<file path="src/rtl/mips_pkg.sv">
// Shared MIPS pipeline encodings: writeback source select and load type codes.
// Every stage that decodes or consumes these fields imports them from here.
package mips_pkg;

    localparam int XLEN = 32;
    localparam int REGW = 5;

    localparam logic [1:0] WB_ALU  = 2'd0;
    localparam logic [1:0] WB_LOAD = 2'd1;
    localparam logic [1:0] WB_LINK = 2'd2;
    localparam logic [1:0] WB_RSVD = 2'd3;

    localparam logic [2:0] LD_LW  = 3'd0;
    localparam logic [2:0] LD_LH  = 3'd1;
    localparam logic [2:0] LD_LHU = 3'd2;
    localparam logic [2:0] LD_LB  = 3'd3;
    localparam logic [2:0] LD_LBU = 3'd4;

    function automatic logic ld_type_reserved(input logic [2:0] t);
        return t > LD_LBU;
    endfunction

endpackage

</file>
<file path="src/rtl/mem_wb_stage_load_align.sv">
// Load extraction and alignment check: picks the byte/halfword out of the raw
// memory word, extends it, and flags misaligned or reserved load types.
module load_align
    import mips_pkg::*;
(
    input  logic [2:0]      load_type_i,
    input  logic [1:0]      offset_i,
    input  logic [XLEN-1:0] word_i,
    output logic [XLEN-1:0] data_o,
    output logic            misalign_o,
    output logic            reserved_o
);

    logic [15:0] half;
    logic [7:0]  byte_sel;

    always_comb begin
        half = offset_i[1] ? word_i[31:16] : word_i[15:0];
        case (offset_i)
            2'd0:    byte_sel = word_i[7:0];
            2'd1:    byte_sel = word_i[15:8];
            2'd2:    byte_sel = word_i[23:16];
            default: byte_sel = word_i[31:24];
        endcase
    end

    always_comb begin
        data_o     = '0;
        misalign_o = 1'b0;
        reserved_o = ld_type_reserved(load_type_i);
        case (load_type_i)
            LD_LW: begin
                data_o     = word_i;
                misalign_o = (offset_i != 2'd0);
            end
            LD_LH: begin
                data_o     = {{16{half[15]}}, half};
                misalign_o = offset_i[0];
            end
            LD_LHU: begin
                data_o     = {16'h0000, half};
                misalign_o = offset_i[0];
            end
            LD_LB:   data_o = {{24{byte_sel[7]}}, byte_sel};
            LD_LBU:  data_o = {24'h000000, byte_sel};
            default: data_o = '0;
        endcase
    end

endmodule

</file>
<file path="src/rtl/mem_wb_stage.sv">
// MEM/WB pipeline register: captures the fully selected and extended writeback
// value so the regfile write and forwarding paths come straight from flops.
module mem_wb_stage
    import mips_pkg::*;
(
    input  logic            clock,
    input  logic            reset,
    input  logic            mem_valid,
    input  logic            mem_RegWrite,
    input  logic [REGW-1:0] mem_WriteAddr,
    input  logic [1:0]      mem_WbSel,
    input  logic [2:0]      mem_LoadType,
    input  logic [XLEN-1:0] mem_AluResult,
    input  logic [XLEN-1:0] mem_LoadData,
    input  logic [XLEN-1:0] mem_PcPlus8,
    input  logic            stall,
    input  logic            flush,
    output logic            RegWrite,
    output logic [REGW-1:0] WriteAddr,
    output logic [XLEN-1:0] WriteData,
    output logic            wb_valid,
    output logic            wb_misalign,
    output logic [XLEN-1:0] instret
);

    logic [XLEN-1:0] ld_data;
    logic            ld_misalign;
    logic            ld_reserved;

    logic            regwrite_d, regwrite_q;
    logic [XLEN-1:0] data_d, data_q;
    logic            misalign_d, misalign_q;
    logic [REGW-1:0] addr_q;
    logic            valid_q;
    logic [XLEN-1:0] instret_q;
    logic            is_load;
    logic            reserved;

    load_align u_load_align (
        .load_type_i (mem_LoadType),
        .offset_i    (mem_AluResult[1:0]),
        .word_i      (mem_LoadData),
        .data_o      (ld_data),
        .misalign_o  (ld_misalign),
        .reserved_o  (ld_reserved)
    );

    // A reserved code in either select field suppresses the write and zeroes the data.
    always_comb begin
        is_load  = (mem_WbSel == WB_LOAD);
        reserved = (mem_WbSel == WB_RSVD) || ld_reserved;

        case (mem_WbSel)
            WB_ALU:  data_d = mem_AluResult;
            WB_LOAD: data_d = ld_data;
            WB_LINK: data_d = mem_PcPlus8;
            default: data_d = '0;
        endcase
        if (reserved) begin
            data_d = '0;
        end

        misalign_d = mem_valid && is_load && ld_misalign;
        regwrite_d = mem_valid && mem_RegWrite && (mem_WriteAddr != '0)
                     && !misalign_d && !reserved;
    end

    always_ff @(posedge clock or negedge reset) begin
        if (!reset) begin
            regwrite_q <= 1'b0;
            addr_q     <= '0;
            data_q     <= '0;
            valid_q    <= 1'b0;
            misalign_q <= 1'b0;
            instret_q  <= '0;
        end else if (flush) begin
            valid_q    <= 1'b0;
            regwrite_q <= 1'b0;
            misalign_q <= 1'b0;
        end else if (stall) begin
            misalign_q <= 1'b0;
        end else begin
            regwrite_q <= regwrite_d;
            addr_q     <= mem_WriteAddr;
            data_q     <= data_d;
            valid_q    <= mem_valid;
            misalign_q <= misalign_d;
            if (mem_valid) begin
                instret_q <= instret_q + 32'd1;
            end
        end
    end

    assign RegWrite    = regwrite_q;
    assign WriteAddr   = addr_q;
    assign WriteData   = data_q;
    assign wb_valid    = valid_q;
    assign wb_misalign = misalign_q;
    assign instret     = instret_q;

endmodule

</file>
<file path="config.mk">
export PLATFORM = asap7
export DESIGN_NAME = mem_wb_stage
export DESIGN_NICKNAME = d
export VERILOG_FILES = /design/src/rtl/mips_pkg.sv /design/src/rtl/mem_wb_stage_load_align.sv /design/src/rtl/mem_wb_stage.sv
export SDC_FILE = /design/constraint.sdc
export NUM_CORES = 1
export LEC_CHECK = 0
export BUFFER_PORTS_ARGS = -buffer_cell BUFx2_ASAP7_75t_R
export CORE_AREA = 0.5 0.5 16.6 16.8
export CORNER = BC
export CTS_CLUSTER_DIAMETER = 15
export DETAILED_ROUTE_END_ITERATION = 10
export DIE_AREA = 0 0 17.1 17.3
export SYNTH_ARGS = -nofsm -noshare
export SYNTH_HDL_FRONTEND = slang
export SYNTH_SLANG_ARGS = --single-unit
</file>
<file path="constraint.sdc">
# times in ps, capacitances in fF
create_clock -name clock -period 628 [get_ports clock]
set_input_delay 31.4 -clock clock [delete_from_list [all_inputs] [get_ports clock]]
set_output_delay 31.4 -clock clock [all_outputs]
set_load 5 [all_outputs]
</file>
==> results of run 1 <==
[what timing repair did]
action                                 in CTS  in global routing
setup buffers                               0                  0
endpoints found under the hold margin       1                  2
hold buffers                                1                  2
[where the power goes]
part           leakage [nW]  total (W)  switching (W)  internal (W)
sequential             8.00   0.000168      0.0000156      0.000153
clock                  1.29   0.000120      0.0000765     0.0000439
combinational          40.3   0.000189       0.000105     0.0000840
[flip-flops by register name, summed over array words and instances (netlist names)]
signal and cells:
WriteData 32, WriteAddr 5, RegWrite 1, wb_valid 1
wb_misalign 1, instret 32
[synthesized netlist by cell type]
cell,instances,area share
AND2x2,45,0.052
AND3x1,37,0.043
AND4x1,1,0.0013
AND5x1,1,0.0015
AO21x1,61,0.070
AO221x1,25,0.048
AO32x1,9,0.014
AOI21x1,14,0.021
AOI221x1,7,0.019
AOI22x1,2,0.0038
BUFx2,36,0.035
BUFx3,2,0.0023
DFFASRHQNx1,72,0.36
INVx1,95,0.055
MAJx2,1,0.0017
NAND2x1,24,0.028
NOR2x1,9,0.010
OA211x2,8,0.012
OA21x2,36,0.048
OA22x2,7,0.013
OAI21x1,3,0.0046
OAI22x1,1,0.0019
OR2x2,19,0.022
OR3x1,32,0.037
OR4x1,17,0.023
OR4x2,1,0.0015
OR5x1,7,0.011
TIEHIx1,1,0.00058
XNOR2x1,3,0.0069
XNOR2x2,26,0.055
[cell usage in the layout (no fill, tap or decap), drive strengths merged]
cell and instances:
OR5 7, OAI22 1, OR2 19, TIEHI 72
AOI221 7, AND4 1, AND5 1, XNOR2 29
AO21 61, AND2 45, OAI21 3, BUF 196
AO32 9, DFFASRHQN 72, MAJ 1, NOR2 9
NAND2 24, AND3 37, AOI21 14, INV 100
AOI22 2, CKINVDC 2, OA21 36, OA211 8
AO221 25, OR3 32, OA22 7, OR4 18
[worst max-delay path: stages]
cell	delay (ps)
BUFx2	42
INVx1	86
NAND2x1	63
INVx1	16
AND3x1	41
AO221x1	32
[cells by family (layout without fill, tap and decap cells)]
family / Yosys count / in the layout / share of synthesized area
simple gates: 193 / 193 / 0.229
compound gates: 173 / 173 / 0.257
buf+inv: 133 / 298 / 0.0915
flops: 72 / 72 / 0.359
xor+xnor: 29 / 29 / 0.0617
fa+ha+maj: 1 / 1 / 0.00173
other cells: 1 / 72 / 0.000575
[metrics by stage]
stage | utilization | hold slack (ps) | instances
final | 0.368 | 0.852 | 958
after global routing | 0.368 | 2.60 | 958
after CTS | 0.367 | 0.0903 | 956
after detailed placement | 0.359 | 43.9 | 939
after global placement | 0.359 | 43.2 | 939
after floorplan | - | 14.5 | 673
[metal layers]
layer	track usage	up-vias
M1	-	2466
M2	0.202	3441
M3	0.161	428
M4	0.0265	102
M5	0.0251	0
M6	0	0
M7	0	-
[worst max-delay path by stage]
stage                           start                         to  slack, ps  depth (start not counted)
6_report                 mem_WbSel[1]  WriteData[17]$_DFFE_PN0P_        341                          6
5_1_grt                  mem_WbSel[1]  WriteData[17]$_DFFE_PN0P_        326                          6
4_1_cts                  mem_WbSel[1]  WriteData[17]$_DFFE_PN0P_        347                          6
3_5_place_dp             mem_WbSel[1]   WriteData[6]$_DFFE_PN0P_        294                          6
3_3_place_gp             mem_WbSel[1]  WriteData[20]$_DFFE_PN0P_        299                          6
2_1_floorplan  instret[1]$_DFFE_PN0P_    instret[28]$_DFFE_PN0P_        396                          6
[layout make-up]
class / instances / area (µm²) / share of cell area
Tap cell: 120 / 3.50 / 0.0366
Tie cell: 72 / 3.15 / 0.0330
Clock inverter: 7 / 1.12 / 0.0118
Clock buffer: 9 / 0.919 / 0.00962
Timing Repair Buffer: 187 / 13.6 / 0.143
Sequential cell: 72 / 27.3 / 0.286
Inverter: 95 / 4.16 / 0.0435
Multi-Input combinational cell: 396 / 41.7 / 0.437
==> flow_summary_export.csv, run 1 <==
group,metric,value,unit
run_status,outcome,"finished clean",
routing,vias_per_cell,6.72,
sta,relSlewSlack,0.389,
pwr,total_power,0.000478,W
placed_design,place_congestion,0.555,
critical_path,cp-start-kind,"input port",
critical_path,reg2reg_setup_slack,374,ps
logic_synthesis,yosys_register_bits,72,
routing,ant_nets,0,
pwr,power.density,5000,nW/µm²
layout,stdcell_area,95.5,µm²
placed_design,dp_slack,294,ps
sta,period_needed,287,ps
critical_path,cp_max_fo,35,
sta,clock_skew,4.12,ps
logic_synthesis,synth.distinct_cells,30,
placed_design,dp_hpwl,1610,µm
clocking,ctsResizeCount,0,
routing,wl,2070,µm
layout,fillers,1433,
critical_path,crit_type,"in -> reg",
pwr,cellLeakagePower,49.6,nW
worst_hold_path,hold_class,"in -> async",
layout,syn_to_final_growth,25.6,%
routing,drt_iter0_markers,258,
floorplan,die_area,296,µm²
floorplan,fp.dieW,17.1,µm
floorplan,fp-row-count,60,
pwr,peakVddDrop,1.70,mV
logic_synthesis,syn_avg_cell_area,0.126,µm²
placed_design,dpl-instance-area,93.3,µm²
floorplan,start_util,0.293,
critical_path,crit_required,672,ps
routing,maxUsedRoutingLayer,"M5",
clocking,cts-root-buf,"BUFx4",
global_routing,grt-ovfl-total,0,
floorplan,fp.dieH,17.3,µm
routing,wl_m2,825,µm
clocking,h-tree-depth,3,
routing,drc,0,
clocking,clk_pin_slew,19,ps
sta,max_freq,3490,MHz
clocking,numCtsBuffers,9,
sta,timing.final.crit_share,0.456,
sta,hold_viol_final,0,
clocking,clockBufferDepth,2,
logic_synthesis,yosys_warnings,1,
clocking,clock_latency,49,ps
global_routing,grt_util_all_layers,0.0843,
sta,slew_viol_final,0,
floorplan,pin_count,184,
placed_design,portBuffers,183,
layout,insertedDiodeCount,0,
routing,vias,6437,
sta,tightest_slew,196,ps
routing,dr.pass1.iters,4,
clocking,cts_tree,"done",
critical_path,cp.arrival,330,ps
sta,rsz0062_at_grt,"no",
global_routing,grt_max_degree,49,
sta,setup_viol,0,
layout,drive_gt1_frac,0.413,
routing,wire_per_inst,2.16,µm
logic_synthesis,syn_area,76.0,µm²
critical_path,r2r-end,"instret[29]$_DFFE_PN0P_",
global_routing,grt_pass1_wl,3160,µm
routing,dr_wl_m3,961,µm
logic_synthesis,synth_cells,602,
global_routing,grt_pass1_vias,6084,
critical_path,critPathCaptureType,"flop",
floorplan,core,260,µm²
layout,nNetsFinal,945,
sta,final.setup.tns,0,ps
critical_path,reg2reg_from,"instret[1]$_DFFE_PN0P_",
clocking,cts.sinks,72,
job,maxCapViolCount,0,
routing,wl_m4,207,µm
critical_path,reg2reg_depth,5,
logic_synthesis,seq_area_frac_synth,0.359,
sta,fin_ws,341,ps
(Power assumes the default switching activity.)
==> run 2: changes to the inputs <==
==> constraint.sdc (replaced) <==
# times in ps, capacitances in fF
create_clock -name clock -period 280 [get_ports clock]
set_input_delay 14 -clock clock [delete_from_list [all_inputs] [get_ports clock]]
set_output_delay 14 -clock clock [all_outputs]
set_load 5 [all_outputs]
==> flow_summary_export.csv, run 2 (synthesized netlist as in run 1, its figures left out) <==
group,metric,value,unit
sta,tightest_slew,105,ps
routing,wl,2100,µm
floorplan,start_util,0.293,
critical_path,reg2reg_depth,5,
pwr,power.density,11100,nW/µm²
sta,relSlewSlack,0.672,
global_routing,grt_pass1_wl,3210,µm
layout,final_cell_mix,"BUFx2, INVx1, DFFASRHQNx1, TIEHIx1, AO21x1",
sta,rsz0062_at_grt,"no",
global_routing,grt_max_degree,42,
placed_design,place_congestion,0.550,
sta,max_freq,3970,MHz
sta,clock_skew,3.53,ps
sta,slew_viol_final,0,
routing,drt_iter0_markers,181,
sta,final.setup.tns,0,ps
clocking,cts-root-buf,"BUFx4",
layout,final_util,0.378,
sta,hold_viol_final,0,
placed_design,dp_slack,32.7,ps
layout,insertedDiodeCount,0,
placed_design,dp_hpwl,1640,µm
clocking,clk_pin_slew,19,ps
routing,wire_per_inst,2.11,µm
layout,nNetsFinal,983,
critical_path,critPathCaptureType,"flop",
layout,syn_to_final_growth,29.1,%
critical_path,crit_required,315,ps
placed_design,dp.cells,951,
pwr,cellLeakagePower,51.7,nW
floorplan,fp-row-count,60,
clocking,ctsResizeCount,0,
worst_hold_path,hold_class,"in -> async",
clocking,clockBufferDepth,2,
floorplan,core,260,µm²
routing,vias_per_cell,6.70,
critical_path,r2r-end,"instret[29]$_DFFE_PN0P_",
sta,setup_viol,0,
critical_path,cp.arrival,287,ps
placed_design,portBuffers,183,
pwr,peakVddDrop,3.98,mV
clocking,cts.sinks,72,
floorplan,die_area,296,µm²
routing,drc,0,
routing,dr.pass1.iters,4,
run_status,outcome,"finished clean",
sta,timing.final.crit_share,0.900,
layout,mostFrequentLayoutCell,"BUFx2",
clocking,cts_tree,"done",
job,maxCapViolCount,0,
critical_path,reg2reg_setup_slack,28,ps
sta,fin_ws,27.9,ps
global_routing,grt_pass1_vias,6252,
routing,vias,6672,
global_routing,grt_util_all_layers,0.0853,
routing,ant_nets,0,
clocking,h-tree-depth,3,
clocking,numCtsBuffers,9,
pwr,total_power,0.00109,W
floorplan,fp.dieW,17.1,µm
sta,period_needed,252,ps
global_routing,grt-ovfl-total,0,
clocking,clock_latency,49,ps
layout,drive_gt1_frac,0.438,
critical_path,cp-start-kind,"flop",
critical_path,reg2reg_from,"instret[1]$_DFFE_PN0P_",
floorplan,fp.dieH,17.3,µm
floorplan,pin_count,184,
critical_path,cp_max_fo,10,
layout,stdcell_count,996,
critical_path,crit_type,"reg -> reg",
## run 2: critical path, cell delays in order, from the launching register on
cell and delay (ps):
DFFASRHQNx1 53, OR4x1 35, OR4x2 42, OR4x1 52
OR4x1 34, XNOR2x2 21
## run 2: per-layer routing
metal | GRT usage | wire, µm
M7 | 0 | 0
M6 | 0 | 0
M5 | 0.0215 | 64
M4 | 0.0272 | 198
M3 | 0.166 | 995
M2 | 0.204 | 841
## run 2: power breakdown
part / switching, W / internal [W]
sequential: 0.0000342 / 0.000342
clock: 0.000156 / 0.000119
combinational: 0.000239 / 0.000195
## run 2: how the worst max path moves through the flow
stage                           startpoint                 endpoint  slack [ps]
floorplan           instret[1]$_DFFE_PN0P_  instret[28]$_DFFE_PN0P_          48
global placement    instret[1]$_DFFE_PN0P_  instret[29]$_DFFE_PN0P_          35
detailed placement  instret[1]$_DFFE_PN0P_  instret[29]$_DFFE_PN0P_          33
CTS                 instret[1]$_DFFE_PN0P_  instret[29]$_DFFE_PN0P_          28
global route        instret[1]$_DFFE_PN0P_  instret[29]$_DFFE_PN0P_          23
finish              instret[1]$_DFFE_PN0P_  instret[29]$_DFFE_PN0P_          28
## run 2: timing repair
item | in CTS | in global routing
setup buffers | 0 | 0
hold buffers | 25 | 4
hold endpoints to repair | 51 | 4
## run 2: area by class of cell
class                      instances  area, µm²
timing repair buffer             225       16.6
clock inverter                     5      0.481
tap                              120       3.50
tie                               72       3.15
sequential                        72       27.3
inverter                          95       4.16
multi-input combinational        396       41.7
fill                            1418        162
clock buffer                      11       1.22
## run 2: metrics by stage
stage | hold slack [ps] | area (µm²)
detailed placement | 26.2 | 94.3
global placement | 25.9 | 94.3
global route | 0.0560 | 98.1
CTS | 0.0256 | 97.8
floorplan | -2.90 | 79.1
finish | 1.00 | 98.1
==> run 3: changes to the inputs <==
--- a/config.mk
+++ b/config.mk
@@ -6,11 +6,12 @@
 export NUM_CORES = 1
 export LEC_CHECK = 0
 export BUFFER_PORTS_ARGS = -buffer_cell BUFx2_ASAP7_75t_R
-export CORE_AREA = 0.5 0.5 16.6 16.8
+export CORE_AREA = 0.5 0.5 14.4 14.6
 export CORNER = BC
 export CTS_CLUSTER_DIAMETER = 15
 export DETAILED_ROUTE_END_ITERATION = 10
-export DIE_AREA = 0 0 17.1 17.3
+export DIE_AREA = 0 0 14.9 15.1
+export PLACE_DENSITY = 0.65
 export SYNTH_ARGS = -nofsm -noshare
 export SYNTH_HDL_FRONTEND = slang
 export SYNTH_SLANG_ARGS = --single-unit
==> constraint.sdc (replaced) <==
# times in ps, capacitances in fF
create_clock -name clock -period 280 [get_ports clock]
set_input_delay 28 -clock clock [delete_from_list [all_inputs] [get_ports clock]]
set_output_delay 28 -clock clock [all_outputs]
set_load 5 [all_outputs]
==> flow_summary_export.csv, run 3 (synthesized netlist as in run 1, its figures left out) <==
group,metric,value,unit
sta,slew_viol_final,0,
floorplan,fp-row-count,52,
sta,clock_skew,3.45,ps
floorplan,core,194,µm²
sta,period_needed,252,ps
placed_design,dp.cells,935,
layout,syn_to_final_growth,26.3,%
layout,insertedDiodeCount,0,
critical_path,cp.arrival,287,ps
sta,max_freq,3970,MHz
clocking,cts-root-buf,"BUFx4",
routing,drc,0,
routing,wl_m4,208,µm
global_routing,grt_pass1_vias,6013,
sta,rsz0062_at_grt,"no",
layout,fillers,1098,
placed_design,place_congestion,0.583,
routing,ant_nets,0,
clocking,clock_latency,49,ps
routing,wl_m2,755,µm
critical_path,reg2reg_setup_slack,28,ps
pwr,intPower,0.000669,W
sta,timing.final.crit_share,0.899,
worst_hold_path,hold_class,"in -> async",
layout,mostFrequentLayoutCell,"BUFx2",
clocking,clockBufferDepth,2,
critical_path,cp_slowest_cell,"DFFASRHQNx1",
job,maxCapViolCount,0,
pwr,peakVddDrop,2.77,mV
sta,tightest_slew,119,ps
critical_path,cp-start-kind,"flop",
global_routing,grt_max_degree,43,
pwr,p_switching,0.000419,W
sta,relSlewSlack,0.627,
run_status,outcome,"finished clean",
critical_path,max_stage_delay,53,ps
critical_path,critPathCaptureType,"flop",
routing,drt_iter0_markers,194,
layout,nNetsFinal,958,
sta,hold_viol_final,0,
pwr,swShare,0.385,
pwr,clkPwrFrac,0.264,
clocking,numCtsBuffers,9,
pwr,combPwrFrac,0.390,
placed_design,dp_hpwl,1550,µm
routing,wl,1950,µm
floorplan,fp.dieW,14.9,µm
floorplan,start_util,0.392,
global_routing,grt_pass1_wl,3010,µm
sta,hold_ws,3.36,ps
critical_path,cp_max_fo,10,
placed_design,dpl-instance-area,93.9,µm²
pwr,seqPwrFrac,0.346,
critical_path,path_cells,"OR4x1 -> OR4x2 -> OR4x1 -> OR4x1 -> XNOR2x2",
clocking,h-tree-depth,3,
clocking,cts.sinks,72,
floorplan,fp.dieH,15.1,µm
routing,vias_per_cell,6.94,
critical_path,crit_buf_inv,0,
critical_path,cpMostUsedCell,"OR4x1",
routing,vias,6627,
layout,drive_gt1_frac,0.422,
critical_path,reg2reg_from,"instret[1]$_DFFE_PN0P_",
sta,final.setup.tns,0,ps
clocking,cts_tree,"done",
global_routing,grt_util_all_layers,0.105,
layout,final_cell_mix,"BUFx2, INVx1, DFFASRHQNx1, TIEHIx1, AO21x1",
floorplan,die_area,225,µm²
critical_path,crit_type,"reg -> reg",
routing,maxUsedRoutingLayer,"M5",
sta,setup_viol,0,
layout,stdcell_area,96.0,µm²
pwr,power.density,11300,nW/µm²
critical_path,setup.worst_path.start,"instret[1]$_DFFE_PN0P_",
pwr,cellLeakagePower,50.8,nW
critical_path,cpLargestDelayFamily,"simple AND/OR/NAND/NOR gates",
placed_design,portBuffers,183,
floorplan,pin_count,184,
global_routing,grt-ovfl-total,0,
clocking,clk_pin_slew,18,ps
routing,wire_per_inst,2.04,µm
routing,dr.pass1.iters,4,
layout,stdcell_count,955,
critical_path,crit_required,315,ps
routing,dr_wl_m3,898,µm
==> run 3: cell types whose count changed in the layout (fill, tap and decap cells not counted) <==
cell    delta
BUFx3      -1
BUFx2     -26
BUFx12     +1
INVx4      +1
INVx3      +1
BUFx6f     +1
INVx5      -2
==> run 3: cell type report <==
cell class | instances | area [µm²] | share of cell area
clock buffer | 11 | 1.39 | 0.0144
clock inverter | 5 | 0.437 | 0.00456
inverter | 95 | 4.16 | 0.0433
multi-input combinational | 396 | 41.7 | 0.435
sequential | 72 | 27.3 | 0.284
tap | 104 | 3.03 | 0.0316
tie | 72 | 3.15 | 0.0328
timing repair buffer | 200 | 14.8 | 0.154
==> run 3: power groups by stage <==
| stage | Sequential (W) | Combinational [W] | Clock, W |
|---|---|---|---|
| detailed placement | 0.000385 | 0.000423 | 0 |
| global route | 0.000379 | 0.000441 | 0.000303 |
| CTS | 0.000377 | 0.000424 | 0.000289 |
| global placement | 0.000384 | 0.000423 | 0 |
| floorplan | 0.000381 | 0.000301 | 0 |
| finish | 0.000377 | 0.000424 | 0.000287 |
==> run 3: worst paths after layout <==
check | to | depth (start not counted)
hold / removal | instret[8]$_DFFE_PN0P_ | 2
setup reg to reg | instret[29]$_DFFE_PN0P_ | 5
hold reg to reg | WriteData[3]$_DFFE_PN0P_ | 1
setup / recovery | instret[29]$_DFFE_PN0P_ | 5
min in group clock | WriteAddr[4]$_DFFE_PN0P_ | 3
max in group asynchronous | WriteData[18]$_DFFE_PN0P_ | 3
==> run 3: stage by stage <==
step                setup slack (ps)  total power (W)  utilization
floorplan                       47.9         0.000681            -
global placement                35.1         0.000807        0.484
detailed placement              33.3         0.000808        0.484
CTS                             30.3          0.00109        0.494
global route                    24.2          0.00112        0.495
finish                          28.3          0.00109        0.495
==> run 3: per-layer routing <==
metal,global-route usage,up-vias
M1,-,2493
M2,0.252,3516
M3,0.198,501
M4,0.0328,117
M5,0.0312,0
M6,0,0
M7,0,-
==> run 3: timing repair <==
item / in CTS / in global routing
hold buffers: 2 / 2
endpoints found under the hold margin: 31 / 2
gates resized for setup: 0 / 0
setup buffers: 0 / 0
